### config.mk
export PLATFORM = asap7
export DESIGN_NAME = jpeg_bitstream_packer
export DESIGN_NICKNAME = d
export VERILOG_FILES = /design/src/rtl/jpeg_bitstream_packer.sv
export SDC_FILE = /design/constraint.sdc
export NUM_CORES = 1
export LEC_CHECK = 0
export ABC_CLOCK_PERIOD_IN_PS = 450
export BUFFER_PORTS_ARGS = -buffer_cell BUFx2_ASAP7_75t_R
export CAP_MARGIN = 15
export CORE_UTILIZATION = 40
export CORNER = BC
export CTS_CLUSTER_SIZE = 16
export DETAILED_ROUTE_END_ITERATION = 12
export GPL_TIMING_DRIVEN = 0
export SLEW_MARGIN = 25
export SYNTH_ARGS = -nofsm -noshare
export SYNTH_HDL_FRONTEND = slang
export SYNTH_SLANG_ARGS = --single-unit
### constraint.sdc
# times in ps, capacitances in fF
create_clock -name clock -period 450 [get_ports clock]
set_input_delay 67.5 -clock clock [delete_from_list [all_inputs] [get_ports clock]]
set_output_delay 67.5 -clock clock [all_outputs]
set_load 2 [all_outputs]
### src/rtl/jpeg_bitstream_packer.sv
// ---------------------------------------------------------------------------
// jpeg_bitstream_packer
//
// Packs the variable-length fields of one Huffman symbol record (optional DC
// code + amplitude, then AC code + amplitude) MSB-first into a 32-bit
// accumulator and drains it as a byte stream. Every emitted 0xFF is followed
// by a stuffed 0x00. A flush pads the final partial byte with 1-bits, drains
// everything and pulses flush_done.
//
// Configuration macro: JPEG_BYTE_STUFF_EN
//   defined   : 0x00 is inserted after every emitted 0xFF
//   undefined : no stuffing logic; 0xFF passes through raw
//
// Ports
//   clock, reset          rising-edge clock, synchronous active-high reset
//   sym_valid/sym_ready   symbol strobe / ready (ready only in IDLE)
//   blk_end               symbol closes a block (EOB)
//   dc_code, dc_code_len  DC Huffman code (right-justified) and length
//   dc_amp, dc_amp_len    DC amplitude bits and length
//   ac_code, ac_code_len  AC Huffman code and length
//   ac_amp, ac_amp_len    AC amplitude bits and length
//   flush / flush_done    end-of-image drain request / completion pulse
//   byte_out/byte_valid/byte_ready  output byte handshake
//   busy                  anything in flight
//   err_overflow          sticky: symbol strobe while not ready
//   blocks_done           count of accepted blk_end symbols (wraps)
// ---------------------------------------------------------------------------
module jpeg_bitstream_packer (
  input  logic        clock,
  input  logic        reset,
  input  logic        sym_valid,
  output logic        sym_ready,
  input  logic        blk_end,
  input  logic [8:0]  dc_code,
  input  logic [7:0]  dc_code_len,
  input  logic [7:0]  dc_amp,
  input  logic [7:0]  dc_amp_len,
  input  logic [15:0] ac_code,
  input  logic [7:0]  ac_code_len,
  input  logic [7:0]  ac_amp,
  input  logic [7:0]  ac_amp_len,
  input  logic        flush,
  output logic        flush_done,
  output logic [7:0]  byte_out,
  output logic        byte_valid,
  input  logic        byte_ready,
  output logic        busy,
  output logic        err_overflow,
  output logic [15:0] blocks_done
);

  localparam logic [2:0] S_IDLE       = 3'd0;
  localparam logic [2:0] S_DC_CODE    = 3'd1;
  localparam logic [2:0] S_DC_AMP     = 3'd2;
  localparam logic [2:0] S_AC_CODE    = 3'd3;
  localparam logic [2:0] S_AC_AMP     = 3'd4;
  localparam logic [2:0] S_FLUSH_PAD  = 3'd5;
  localparam logic [2:0] S_FLUSH_WAIT = 3'd6;

  logic [2:0]  state;
  logic [31:0] acc;          // valid bits left-justified, zeros below
  logic [5:0]  count;        // 0..32 bits held in acc
  logic        dc_pending;

  logic [8:0]  cap_dc_code;
  logic [7:0]  cap_dc_code_len;
  logic [7:0]  cap_dc_amp;
  logic [7:0]  cap_dc_amp_len;
  logic [15:0] cap_ac_code;
  logic [7:0]  cap_ac_code_len;
  logic [7:0]  cap_ac_amp;
  logic [7:0]  cap_ac_amp_len;
  logic        cap_blk_end;

  function automatic logic [4:0] clamp_len(input logic [7:0] len, input logic [4:0] lim);
    return (len > {3'b000, lim}) ? lim : len[4:0];
  endfunction

  // Field presented by the current append state
  logic [15:0] fld;
  logic [4:0]  fld_len;
  logic        app_state;

  // NOTE: every signal assigned in always_comb gets a default first, so no
  // path through the case can leave it unassigned and infer a latch.
  always_comb begin
    fld       = '0;
    fld_len   = '0;
    app_state = 1'b0;
    case (state)
      S_DC_CODE: begin
        fld       = {7'b0, cap_dc_code};
        fld_len   = clamp_len(cap_dc_code_len, 5'd9);
        app_state = 1'b1;
      end
      S_DC_AMP: begin
        fld       = {8'b0, cap_dc_amp};
        fld_len   = clamp_len(cap_dc_amp_len, 5'd8);
        app_state = 1'b1;
      end
      S_AC_CODE: begin
        fld       = cap_ac_code;
        fld_len   = clamp_len(cap_ac_code_len, 5'd16);
        app_state = 1'b1;
      end
      S_AC_AMP: begin
        fld       = {8'b0, cap_ac_amp};
        fld_len   = clamp_len(cap_ac_amp_len, 5'd8);
        app_state = 1'b1;
      end
      S_FLUSH_PAD: begin
        // (8 - count mod 8) mod 8 ones: negation in 3 bits gives exactly that
        fld       = 16'hFFFF;
        fld_len   = {2'b00, 3'd0 - count[2:0]};
        app_state = 1'b1;
      end
      default: ;
    endcase
  end

  // With count <= 16 and len <= 16 the field always fits below the held bits
  logic        do_append;
  logic [31:0] fld_mask;
  logic [31:0] fld_bits;
  logic [5:0]  fld_shift;
  logic [31:0] acc_app;
  logic [5:0]  cnt_app;

  assign do_append = app_state && (count <= 6'd16);
  assign fld_mask  = (32'd1 << fld_len) - 32'd1;
  assign fld_bits  = {16'b0, fld} & fld_mask;
  assign fld_shift = 6'd32 - count - {1'b0, fld_len};
  assign acc_app   = do_append ? (acc | (fld_bits << fld_shift)) : acc;
  assign cnt_app   = do_append ? (count + {1'b0, fld_len}) : count;

  // Output slot is free when empty or being accepted this cycle, so the
  // drain can look at the post-append bits and sustain one byte per cycle.
  logic slot_free;
  logic stuff_pending;
  logic stuff_req;
  logic sp_n;
  assign slot_free = !byte_valid || byte_ready;

`ifdef JPEG_BYTE_STUFF_EN
  logic ff_accept;
  assign ff_accept = byte_valid && byte_ready && (byte_out == 8'hFF);
  // The 0x00 is loaded in the same cycle its 0xFF is taken; stuff_pending
  // only carries the request if the slot could not take it.
  assign stuff_req = stuff_pending || ff_accept;
  assign sp_n      = stuff_req && !slot_free;

  always_ff @(posedge clock) begin
    if (reset) stuff_pending <= 1'b0;
    else       stuff_pending <= sp_n;
  end
`else
  assign stuff_pending = 1'b0;
  assign stuff_req     = 1'b0;
  assign sp_n          = 1'b0;
`endif

  logic        drain;
  logic [31:0] acc_n;
  logic [5:0]  cnt_n;
  logic        bv_n;
  logic [7:0]  bo_n;
  logic        flush_idle;

  always_comb begin
    drain = slot_free && !stuff_req && (cnt_app >= 6'd8);
    acc_n = drain ? (acc_app << 8) : acc_app;
    cnt_n = drain ? (cnt_app - 6'd8) : cnt_app;
    bv_n  = slot_free ? (stuff_req || drain) : 1'b1;
    bo_n  = byte_out;
    if (slot_free && stuff_req) bo_n = 8'h00;
    else if (drain)             bo_n = acc_app[31:24];
  end

  // Flush completes the cycle after the last byte handshake
  assign flush_idle = (cnt_n == 6'd0) && !bv_n && !sp_n;

  assign sym_ready = (state == S_IDLE);
  assign busy      = (state != S_IDLE) || (count != 6'd0) || byte_valid || stuff_pending;

  // NOTE: all state updates use non-blocking assignments so every register
  // samples the pre-edge values of the others, independent of block order.
  always_ff @(posedge clock) begin
    if (reset) begin
      state           <= S_IDLE;
      acc             <= '0;
      count           <= '0;
      dc_pending      <= 1'b1;
      byte_out        <= '0;
      byte_valid      <= 1'b0;
      flush_done      <= 1'b0;
      err_overflow    <= 1'b0;
      blocks_done     <= '0;
      cap_dc_code     <= '0;
      cap_dc_code_len <= '0;
      cap_dc_amp      <= '0;
      cap_dc_amp_len  <= '0;
      cap_ac_code     <= '0;
      cap_ac_code_len <= '0;
      cap_ac_amp      <= '0;
      cap_ac_amp_len  <= '0;
      cap_blk_end     <= 1'b0;
    end else begin
      acc        <= acc_n;
      count      <= cnt_n;
      byte_out   <= bo_n;
      byte_valid <= bv_n;
      flush_done <= 1'b0;
      if (sym_valid && !sym_ready) err_overflow <= 1'b1;

      case (state)
        S_IDLE: begin
          if (flush) begin
            state <= S_FLUSH_PAD;
          end else if (sym_valid) begin
            cap_dc_code     <= dc_code;
            cap_dc_code_len <= dc_code_len;
            cap_dc_amp      <= dc_amp;
            cap_dc_amp_len  <= dc_amp_len;
            cap_ac_code     <= ac_code;
            cap_ac_code_len <= ac_code_len;
            cap_ac_amp      <= ac_amp;
            cap_ac_amp_len  <= ac_amp_len;
            cap_blk_end     <= blk_end;
            state           <= dc_pending ? S_DC_CODE : S_AC_CODE;
          end
        end
        S_DC_CODE: if (do_append) state <= S_DC_AMP;
        S_DC_AMP: begin
          if (do_append) begin
            state      <= S_AC_CODE;
            dc_pending <= 1'b0;
          end
        end
        S_AC_CODE: if (do_append) state <= S_AC_AMP;
        S_AC_AMP: begin
          if (do_append) begin
            state <= S_IDLE;
            if (cap_blk_end) begin
              dc_pending  <= 1'b1;
              blocks_done <= blocks_done + 16'd1;
            end
          end
        end
        S_FLUSH_PAD: if (do_append) state <= S_FLUSH_WAIT;
        S_FLUSH_WAIT: begin
          if (flush_idle) begin
            flush_done <= 1'b1;
            dc_pending <= 1'b1;
            state      <= S_IDLE;
          end
        end
        default: state <= S_IDLE;
      endcase
    end
  end

endmodule

======== Word-level counts from Yosys, hierarchy flattened ========
Index checks and enable logic that the tools add are counted.
word-level totals
  register bits ........................... 143
  output and inout bits ................... 29
operators by class
  add/subtract/negate cells ............... 7
  $lt $le $gt $ge ......................... 6
  equal/unequal tests ..................... 14
  shift operators ......................... 2
  mux-type cells .......................... 28
  bitwise logic cells ..................... 4
  reduce and logical (&&, ||, !) cells .... 22
operator list
  cell                     number
  $pmux W16 S5             1
  $mux W32                 2
  $and A16 B32 Y32         1
  $or A32 B32 Y32          1
  $shl A1 B5 Y32 const A   1
  $shl A32 B6 Y32          1
  $sub A32 B1 Y32 const B  1
  $pmux W5 S5              1
  $gt A8 B4 Y1 const B     3
  $mux W3                  8
  $pmux W3 S7              1
  $mux W5                  4
  $add A16 B1 Y16 const B  1
  $ne A2 B2 Y1 const B     7
  $mux W6                  2
  $eq A3 B3 Y1 const B     3
  $gt A8 B5 Y1 const B     1
  $mux W1                  7
  $reduce_and A7 Y1        1
  $add A6 B5 Y6            1
  $eq A3 B2 Y1 const B     2
  $ge A6 B4 Y1 const B     1
  $le A6 B5 Y1 const B     1
  $logic_not A6 Y1         1
  19 further kinds         30

======== Longest topological paths before layout ========
Gate-level depths: netlist of the first run.
  word-level depth ........................ 12
  depth in mapped cells ................... 20

======== Least setup slack after synthesis of the first run ========
OpenSTA, ideal clock, no wires.
  kind .................................... register to register
  from .................................... register state[2]
  to ...................................... register byte_out[2]
  setup time .............................. 13.4 ps
  arrival ................................. 461.3 ps
  path slack .............................. -24.7 ps
  cell stages (with the launch flop) ...... 21
  path buffers ............................ 2
  clock period less this slack ............ 474.7 ps
  cells stage by stage .................... DFFHQNx1 INVx1 BUFx2 AND5x1 OR4x1 BUFx2 NOR2x1 INVx2 NAND2x1 FAx1 INVx1 FAx1 XNOR2x2 XNOR2x2 XNOR2x2 OR3x1 OR2x2 OR3x1 OA211x2 OA211x2 OAI22x1
between the ends
  longest elaborated chain between the ends .. 8
RTL lines
  item                                        RTL line  text
  start, declared                             60        logic [2:0] state;
  start signal, assigned                      229       state <= dc_pending ? S_DC_CODE : S_AC_CODE;
  $eq A3 B3 Y1, or another cell as far along  90        case (state)
  $pmux W5 S5                                 90
  $shl A1 B5 Y32                              130       assign fld_mask = (32'd1 << fld_len) - 32'd1;
  $sub A32 B1 Y32                             130
  $and A16 B32 Y32                            131       assign fld_bits = {16'b0, fld} & fld_mask;
  $shl A32 B6 Y32                             133       assign acc_app = do_append ? (acc | (fld_bits << fld_shift)) : acc;
  $or A32 B32 Y32                             133
  $mux W32                                    133
  end signal, assigned                        210       byte_out <= bo_n;
  end, declared                               44        output logic [7:0] byte_out,
Parallel ways exist; a longest one is shown, timed or not.
A chain may end at the register's enable or synchronous reset.

======== Final worst setup path of the first run ========
  from .................................... register state[0]
  to ...................................... register acc[26]
between the ends
  longest elaborated chain between the ends .. 9
RTL lines
  item                                        RTL line  text
  $eq A3 B3 Y1, or another cell as far along  90
  $pmux W5 S5                                 90
  $shl A1 B5 Y32                              130
  $sub A32 B1 Y32                             130
  $and A16 B32 Y32                            131
  $shl A32 B6 Y32                             133
  $or A32 B32 Y32                             133
  $mux W32                                    133
  $mux W32 (*)                                171       acc_n = drain ? (acc_app << 8) : acc_app;
  end signal, assigned                        208       acc <= acc_n;
  end, declared                               61        logic [31:0] acc;
Every way passes the cells marked *; elsewhere a longest branch is shown, timed or not.

==> impl_metrics.yaml, run 1 <==
outcome:
  status: "complete, but fails checks"
  violations: "setup timing"
place:
  dpl_cell_area_sq_um: 138
  dpl.cell_count: 1220
  hpwl_mm: 2.51
  place_congestion: 0.595
  io_buffers: 106
  place_ws_ps: -39.3
setup_path:
  critical_path_class: "flop to flop"
  crit_path_frequent_cell: "XNOR2x2"
  critPathMaxFanout: 5
  cp-end-kind: "flop"
  crit_slowest_cell: "DFFHQNx2"
  start_kind: "flop"
  r2r-end: "acc[26]"
  crit_arrival_ps: 505
  r2r_slack_ps: -2
  r2r-start: "state[0]"
  critical_path_required_ps: 503
  startpoint: "state[0]"
  r2r_cells: 18
  slowest_delay_ps: 53
  worstPathCellList: "INVx2, BUFx3, AND3x1, AO32x1, NOR2x2, XNOR2x2, FAx1, INVx1, FAx1, XNOR2x2, XNOR2x2, XNOR2x2, OR3x2, OR2x6, OR3x1, OA211x2, OA211x2, OAI22x1"
routing:
  drt_wl_total_mm: 3.23
  wire_per_inst_um: 2.53
  viasPerCell: 7.93
  firstDrtPassIters: 5
  route.vias.total: 10121
  drc: 0
  ant_nets: 0
  dr.first_iter.drc_count: 240
floorplan:
  die_area_sq_um: 389
  initial_utilization: 0.406
  ios: 108
  rows: 65
  core_area_sq_um: 310
  fp.dieH_um: 19.7
  dieWidth_um: 19.7
synthesis:
  syn-cell-area_sq_um: 126
  ys_seq_area_frac: 0.331
  synth_top_area_share: 0.331
  synthFlopType: "DFFHQNx1"
  synth_nets: 1067
  synth-seq-cells: 143
  synth_cell_types: 47
  netlist_top_cells_area: "DFFHQNx1, OA211x2, NAND2x1"
  ys_warn_count: 1
  netlist_instances: 984
  yosysMostFrequentCell: "DFFHQNx1"
  synth-async-reset-ratio: 0
  avgSynthCellArea_sq_um: 0.128
  synth_top_area_cell: "DFFHQNx1"
  ys_top_cells_by_count: "DFFHQNx1, NAND2x1, OA211x2, INVx1, BUFx2"
timing:
  slew_headroom: 0.802
  fin_skew_ps: 6.10
  slew_viol_final: 0
  rsz0062_at_grt: "yes"
  tightestPinTransition_ps: 63.3
  period_share: 1.00
  worst_slack_ps: -1.87
  report.final.hold_viol_count: 0
  setup_viol: 2
  fmax_ghz: 2.21
  post-route-min-period_ps: 452
global_route:
  overflow: 0
  grt_pass1_vias: 9135
  grt_pass1_wl_mm: 4.91
  grt_max_degree: 17
  grt.total_usage: 0.101
layout:
  drive_gt1_frac: 0.435
  fin_nets: 1217
  diodes: 0
  area_growth_syn_to_layout_pct: 17.7
  postLayoutCoreUtil: 0.478
  stdcell_count: 1276
  fin_area_sq_um: 148
  n_fill_cell: 1668
clock_network:
  cts_made_buffers: 17
  cts_buffer_depth: 2
  cts_tree: "built"
  clk_latency_ps: 66
  cts.htree.levels: 4
  path_clk_slew_ps: 13
  clock_sinks: 143
  cts-root-buf: "BUFx4"
  hold_buffers: 0
flow_run:
  cap_viol_max_count: 0
worst_hold_path:
  min_path_cells: 2
  hold_end: "cap_ac_code[14]"
  hp-start: "ac_code[14]"
  hold_class: "primary input to flop"
power:
  vdd_ir_drop_max_mv: 9.30
  p_leak_nw: 101
  p_per_area_mw_per_mm2: 25600
[registers in the layout (all words and copies together) (netlist names)]
register / flops
byte_out: 8
byte_valid: 1
blocks_done: 16
acc: 32
cap_dc_amp: 8
cap_ac_code: 16
cap_ac_amp: 8
cap_dc_code_len: 8
cap_ac_code_len: 8
cap_blk_end: 1
cap_dc_amp_len: 8
count: 6
dc_pending: 1
err_overflow: 1
cap_dc_code: 9
cap_ac_amp_len: 8
state: 3
flush_done: 1
[timing repair]
action                                  in CTS  in global routing
endpoints found under the setup margin      15                 24
pin swaps                                   14                 14
setup buffers                               19                  6
resized for setup                           16                  7
[logic make-up (layout without fill, tap and decap cells)]
group                    after synthesis  count (layout)  share of synthesized area
AND/OR/NAND/NOR                      352             352                      0.261
AO/OA/AOI/OAI                        318             318                      0.308
buffers and inverters                150             312                     0.0721
flip-flops                           143             143                      0.331
XOR/XNOR                              16              16                     0.0205
adder cells (fa/ha/maj)                5               5                    0.00753
[critical path, delay by kind of cell, from the launching register on]
kind | cells | cell delay, ps
adders and majority gates | 2 | 37
buffers and inverters | 3 | 42
DFF | 1 | 53
AOI/OAI and AO/OA | 4 | 93
and+or+nand+nor | 5 | 107
xor gates and xnor gates | 4 | 104
[per-layer routing]
layer | part of all wire | track usage | routed length, um
M2 | 0.39 | 0.227 | 1280
M3 | 0.50 | 0.212 | 1630
M4 | 0.075 | 0.0275 | 243
M5 | 0.026 | 0.0234 | 84
M6 | 0 | 0 | 0
M7 | 0 | 0 | 0
[worst max path at each step]
stage                  end  slack, ps  depth (start not counted)
6_report           acc[26]         -2                         18
5_1_grt            acc[26]        -11                         18
4_1_cts            acc[26]       -0.7                         19
3_5_place_dp       acc[18]        -39                         19
3_3_place_gp       acc[18]        -41                         19
2_1_floorplan  byte_out[2]         -2                         17
[cell usage in the layout (no fill, tap or decap), types with 14 or more instances in the layout]
cell type / n
DFFHQNx1: 141
NOR2x1: 22
BUFx3: 27
NAND2x1: 110
AND4x1: 15
OA21x2: 36
AND3x1: 52
INVx1: 71
BUFx10: 16
BUFx2: 168
OAI21x1: 29
AO221x1: 14
AO21x1: 53
OA211x2: 102
OR2x2: 18
AOI21x1: 17
AND2x2: 39
OR3x1: 41
[per-stage QoR]
| step | power (mW) | TNS (ps) | hold slack, ps |
|---|---|---|---|
| finish | 3.79 | -3.41 | 20.7 |
| global route | 3.90 | -30.0 | 17.1 |
| CTS | 3.72 | -0.873 | 15.6 |
| detailed placement | 3.00 | -261 | 35.7 |
| global placement | 3.01 | -262 | 35.7 |
| floorplan | 2.70 | -3.08 | 34.5 |
[power by group]
part	leakage (nW)	switching, mW	internal [mW]
registers	23.4	0.0740	0.669
clock network	6.48	0.202	0.416
logic	71.3	1.36	1.07
total	101	1.63	2.16
[layout make-up]
type | count | area (sq um) | area share
inverter | 77 | 3.48 | 0.0235
timing repair buffer | 131 | 10.1 | 0.0679
clock buffer | 29 | 6.55 | 0.0442
buffer | 73 | 6.09 | 0.0412
multi-input combinational | 691 | 76.2 | 0.515
tap | 130 | 3.79 | 0.0256
clock inverter | 2 | 0.175 | 0.00118
sequential | 143 | 41.7 | 0.282
Power figures use the tool's default switching activity.
==> run 2, diff against run 1 <==
--- a/config.mk
+++ b/config.mk
@@ -8,11 +8,13 @@
 export ABC_CLOCK_PERIOD_IN_PS = 450
 export BUFFER_PORTS_ARGS = -buffer_cell BUFx2_ASAP7_75t_R
 export CAP_MARGIN = 15
+export CORE_MARGIN = 2.5
 export CORE_UTILIZATION = 40
 export CORNER = BC
 export CTS_CLUSTER_SIZE = 16
 export DETAILED_ROUTE_END_ITERATION = 12
 export GPL_TIMING_DRIVEN = 0
+export REMOVE_ABC_BUFFERS = 1
 export SLEW_MARGIN = 25
 export SYNTH_ARGS = -nofsm -noshare
 export SYNTH_HDL_FRONTEND = slang
==> run 2 against run 1 <==
Against the previous run:
- sequential power rose by 1%
- via count fell by 3.8%
- the flow still finishes with violations (setup timing)
- core utilization fell by 0.18 points
- fmax fell by 3.1%
- critical endpoint unchanged
- sequential cell count did not move
- sequential share of layout area rose by 0.59 points
- non-clock buffer count fell by 54
- cell count fell by 4.1%
- die area rose by 33%
- highest routed layer unchanged
- largest power group unchanged
- worst setup slack got worse by 15 ps
==> impl_metrics.yaml, run 2 (synthesis results as in run 1) <==
global_route:
  grt_pass1_vias: 8532
  grt_max_degree: 59
  grt_pass1_wl_mm: 4.70
  overflow: 0
  grt.total_usage: 0.0711
setup_path:
  crit_path_frequent_cell: "XNOR2x2"
  r2r_cells: 17
  crit_slowest_cell: "DFFHQNx3"
  cp_num_buf_inv: 1
  crit_arrival_ps: 516
  critPathMaxFanout: 6
  critical_path_class: "flop to flop"
  slowest_delay_ps: 64
  path_delay_family: "simple AND/OR/NAND/NOR gates"
  critical_path_required_ps: 499
  worstPathCellList: "AND4x1, AND5x1, OR4x2, OR2x2, AND3x2, FAx1, INVx1, FAx1, XNOR2x2, XNOR2x2, XNOR2x2, OR3x2, OR2x6, OR3x1, OA211x2, OA211x2, OAI22x1"
  cp.depth: 17
  cp-end-kind: "flop"
  start_kind: "flop"
clock_network:
  hold_buffers: 0
  cts_buffer_depth: 2
  cts_made_buffers: 17
  path_clk_slew_ps: 15
  cts_tree: "built"
  clock_sinks: 143
  cts.htree.levels: 4
  cts-root-buf: "BUFx4"
  clk_latency_ps: 67
layout:
  largest_reg_flops: 32
  final_cell_mix: "DFFHQNx1, NAND2x1, BUFx2"
  top_regs: "acc x32, blocks_done x16, cap_ac_code x16"
  fin_nets: 1166
  regMostFlops: "acc"
  drive_gt1_frac: 0.411
  postLayoutCoreUtil: 0.476
  stdcell_count: 1224
  area_growth_syn_to_layout_pct: 15.5
  fin_area_sq_um: 145
  final_common_cell: "DFFHQNx1"
  diodes: 0
floorplan:
  ios: 108
  fp.dieH_um: 22.7
  die_area_sq_um: 517
  initial_utilization: 0.412
  rows: 64
  core_area_sq_um: 305
  dieWidth_um: 22.7
timing:
  period_share: 1.04
  slew_viol_final: 0
  fmax_ghz: 2.14
  fin_skew_ps: 8.18
  slew_headroom: 0.621
  tightestPinTransition_ps: 121
  report.final.hold_viol_count: 0
  post-route-min-period_ps: 466
  worst_slack_ps: -16.4
  setup_viol: 4
  rsz0062_at_grt: "yes"
place:
  dpl.cell_count: 1153
  io_buffers: 107
  place_congestion: 0.582
  hpwl_mm: 2.19
  place_ws_ps: -301
  dpl_cell_area_sq_um: 133
routing:
  dr.first_iter.drc_count: 246
  top_layer_used: "M5"
  wl_m3_mm: 1.47
  drt_wl_total_mm: 3.12
  dr_wl_m4_um: 320
  route.vias.total: 9737
  ant_nets: 0
  drt-m2-wl_mm: 1.24
  wire_per_inst_um: 2.55
  firstDrtPassIters: 4
  drc: 0
  viasPerCell: 7.96
power:
  p_leak_nw: 99.7
  p_per_area_mw_per_mm2: 25900
  vdd_ir_drop_max_mv: 7.86
  finalPower_mw: 3.77
flow_run:
  cap_viol_max_count: 0
worst_hold_path:
  min_path_cells: 2
  hold_class: "primary input to flop"
outcome:
  status: "complete, but fails checks"
  violations: "setup timing"
==> run 2: repair_timing <==
action / in CTS / in global routing
setup buffers: 24 / 12
cloned: 1 / 2
setup endpoints to repair: 52 / 36
gates resized for setup: 29 / 14
pin swaps: 18 / 17
==> run 2: power by group <==
group	total, mW	leakage, nW	internal (mW)	switching (mW)
combinational	2.41	69.8	1.07	1.34
clock	0.602	6.26	0.376	0.226
sequential	0.753	23.6	0.671	0.0823
==> run 2: worst paths after layout <==
path / start / endpoint / slack, ps
worst min register to register: acc[6] / acc[6] / 36
worst max-delay path: state[1] / acc[26] / -16
worst max register to register: state[1] / acc[26] / -16
worst min-delay path: dc_amp_len[4] / cap_dc_amp_len[4] / 19
==> run 2: area by class of cell <==
| cell class | instances | area, sq um |
|---|---|---|
| inverters | 77 | 3.57 |
| clock buffers | 24 | 5.66 |
| well taps | 128 | 3.73 |
| clock inverters | 8 | 1.09 |
| fillers | 1617 | 160 |
| multi-input cells | 694 | 76.5 |
| flip-flops and latches | 143 | 41.8 |
| repair buffers | 150 | 12.9 |
==> run 2: routing by layer <==
metal  global-route usage  up-vias
M1                      -     3764
M2                  0.157     5406
M3                  0.138      493
M4                 0.0351       74
M5                 0.0170        0
M6                      0        0
M7                      0        -
==> run 2: metrics by stage <==
stage	hold WS, ps	TNS, ps
2_1_floorplan	34.4	-17623
3_3_place_gp	35.7	-32132
3_5_place_dp	35.8	-10453
4_1_cts	17.3	-48.5
5_1_grt	15.0	-98.0
6_report	19.2	-34.9
==> run 3, diff against run 2 <==
--- a/config.mk
+++ b/config.mk
@@ -6,14 +6,15 @@
 export NUM_CORES = 1
 export LEC_CHECK = 0
 export ABC_CLOCK_PERIOD_IN_PS = 450
-export BUFFER_PORTS_ARGS = -buffer_cell BUFx2_ASAP7_75t_R
+export BUFFER_PORTS_ARGS = -buffer_cell BUFx4_ASAP7_75t_R
 export CAP_MARGIN = 15
-export CORE_MARGIN = 2.5
+export CORE_MARGIN = 2
 export CORE_UTILIZATION = 40
 export CORNER = BC
 export CTS_CLUSTER_SIZE = 16
 export DETAILED_ROUTE_END_ITERATION = 12
 export GPL_TIMING_DRIVEN = 0
+export RECOVER_POWER = 50
 export REMOVE_ABC_BUFFERS = 1
 export SLEW_MARGIN = 25
 export SYNTH_ARGS = -nofsm -noshare
==> run 3 against run 2 <==
Against the previous run:
- the run still ends with setup timing unresolved
- clock power is 6.8% higher
- first-iteration DRC count up 12%
- largest cell class unchanged
- combinational power decreased by 3%
- die area fell by 8.6%
==> impl_metrics.yaml, run 3 (synthesis results as in run 1) <==
global_route:
  grt.total_usage: 0.0761
  overflow: 0
  grt_pass1_vias: 8734
  grt_max_degree: 62
  grt_pass1_wl_mm: 4.71
floorplan:
  fp.dieH_um: 21.7
  rows: 65
  die_area_sq_um: 472
  ios: 108
  core_area_sq_um: 310
  initial_utilization: 0.406
  dieWidth_um: 21.7
worst_hold_path:
  hold_class: "primary input to flop"
  min_path_cells: 2
  hold_end: "cap_ac_code[2]"
  hp-start: "ac_code[2]"
routing:
  firstDrtPassIters: 4
  route.vias.total: 9677
  drt-m2-wl_mm: 1.21
  wire_per_inst_um: 2.50
  ant_nets: 0
  top_layer_used: "M5"
  viasPerCell: 7.91
  dr_wl_m4_um: 287
  drc: 0
  dr.first_iter.drc_count: 276
  drt_wl_total_mm: 3.06
  wl_m3_mm: 1.49
clock_network:
  cts-root-buf: "BUFx4"
  cts_tree: "built"
  cts_made_buffers: 17
  cts_buffer_depth: 2
  clk_latency_ps: 64
  cts.htree.levels: 4
  clock_sinks: 143
  path_clk_slew_ps: 14
timing:
  slew_viol_final: 0
  slew_headroom: 0.366
  tightestPinTransition_ps: 203
  post-route-min-period_ps: 451
  period_share: 1.00
  holdWs_ps: 27.8
  worst_slack_ps: -1.18
  fmax_ghz: 2.22
  tns_ps: -2.05
  report.final.hold_viol_count: 0
  fin_skew_ps: 4.93
  rsz0062_at_grt: "yes"
  setup_viol: 2
setup_path:
  r2r-start: "state[1]"
  cp-end-kind: "flop"
  slowest_delay_ps: 54
  crit_arrival_ps: 501
  worstPathCellList: "BUFx6f, NOR2x2, AND4x1, OR4x2, OR2x2, AND3x1, FAx1, INVx1, FAx1, XNOR2x2, XNOR2x2, XNOR2x2, OR3x2, OR2x2, OR3x1, OA211x2, OA211x2, OAI22x1"
  r2r_slack_ps: -1
  r2r_cells: 18
  r2r-end: "acc[26]"
  start_kind: "flop"
  crit_path_frequent_cell: "XNOR2x2"
  critPathMaxFanout: 7
  critical_path_class: "flop to flop"
  critical_path_required_ps: 500
  crit_slowest_cell: "DFFHQNx3"
layout:
  fin_nets: 1163
  largest_reg_flops: 32
  final_common_cell: "DFFHQNx1"
  regMostFlops: "acc"
  drive_gt1_frac: 0.414
  stdcell_count: 1223
  top_regs: "acc x32, blocks_done x16, cap_ac_code x16"
  area_growth_syn_to_layout_pct: 18.6
  fin_area_sq_um: 149
  diodes: 0
  postLayoutCoreUtil: 0.481
  final_cell_mix: "DFFHQNx1, NAND2x1, BUFx4"
place:
  dpl_cell_area_sq_um: 137
  io_buffers: 107
  place_ws_ps: -297
  place_congestion: 0.580
  dpl.cell_count: 1156
  hpwl_mm: 2.16
flow_run:
  cap_viol_max_count: 0
power:
  finalPower_mw: 3.73
  p_per_area_mw_per_mm2: 25000
  vdd_ir_drop_max_mv: 8.49
  p_leak_nw: 103
outcome:
  violations: "setup timing"
  status: "complete, but fails checks"
## run 3: worst max path at each step
stage	startpoint	to
after detailed placement	state[2]	acc[28]
after floorplan	state[2]	acc[31]
after CTS	state[1]	acc[26]
after global placement	state[2]	acc[30]
after global routing	state[2]	acc[26]
final	state[1]	acc[26]
## run 3: power by group
group	leakage, nW	total [mW]	switching, mW	internal (mW)
combinational	72.1	2.34	1.32	1.02
clock	6.83	0.643	0.224	0.419
sequential	23.7	0.750	0.0782	0.672
## run 3: layout make-up
type,instances,area [sq um]
clock buffers,26,6.37
clock inverters,6,1.52
fillers,1573,161
inverters,77,3.63
multi-input cells,692,76.2
flip-flops and latches,143,41.8
well taps,130,3.79
repair buffers,148,15.7
repair inverters,1,0.0875
## run 3: metal layers
metal  global-route usage  vias to the layer above
M3                  0.154                      484
M4                 0.0288                       84
M2                  0.170                     5352
M6                      0                        0
M7                      0                        -
M1                      -                     3757
M5                 0.0161                        0
## run 3: repair_timing
action | in CTS | in global routing
gates cloned | 2 | 0
setup buffers | 28 | 5
gates resized for setup | 41 | 5
pin swaps | 22 | 11
endpoints found under the setup margin | 51 | 15
hold buffers | 0 | 0
hold endpoints to repair | 0 | 0
## run 3: worst max-delay path, delay by kind of cell, from the launching register on
family	cells	cell delay, ps
adder cells (fa/ha/maj)	2	36
XOR/XNOR	3	80
AO/OA/AOI/OAI	3	66
buffers and inverters	2	31
flip-flops	1	54
AND/OR/NAND/NOR	8	166
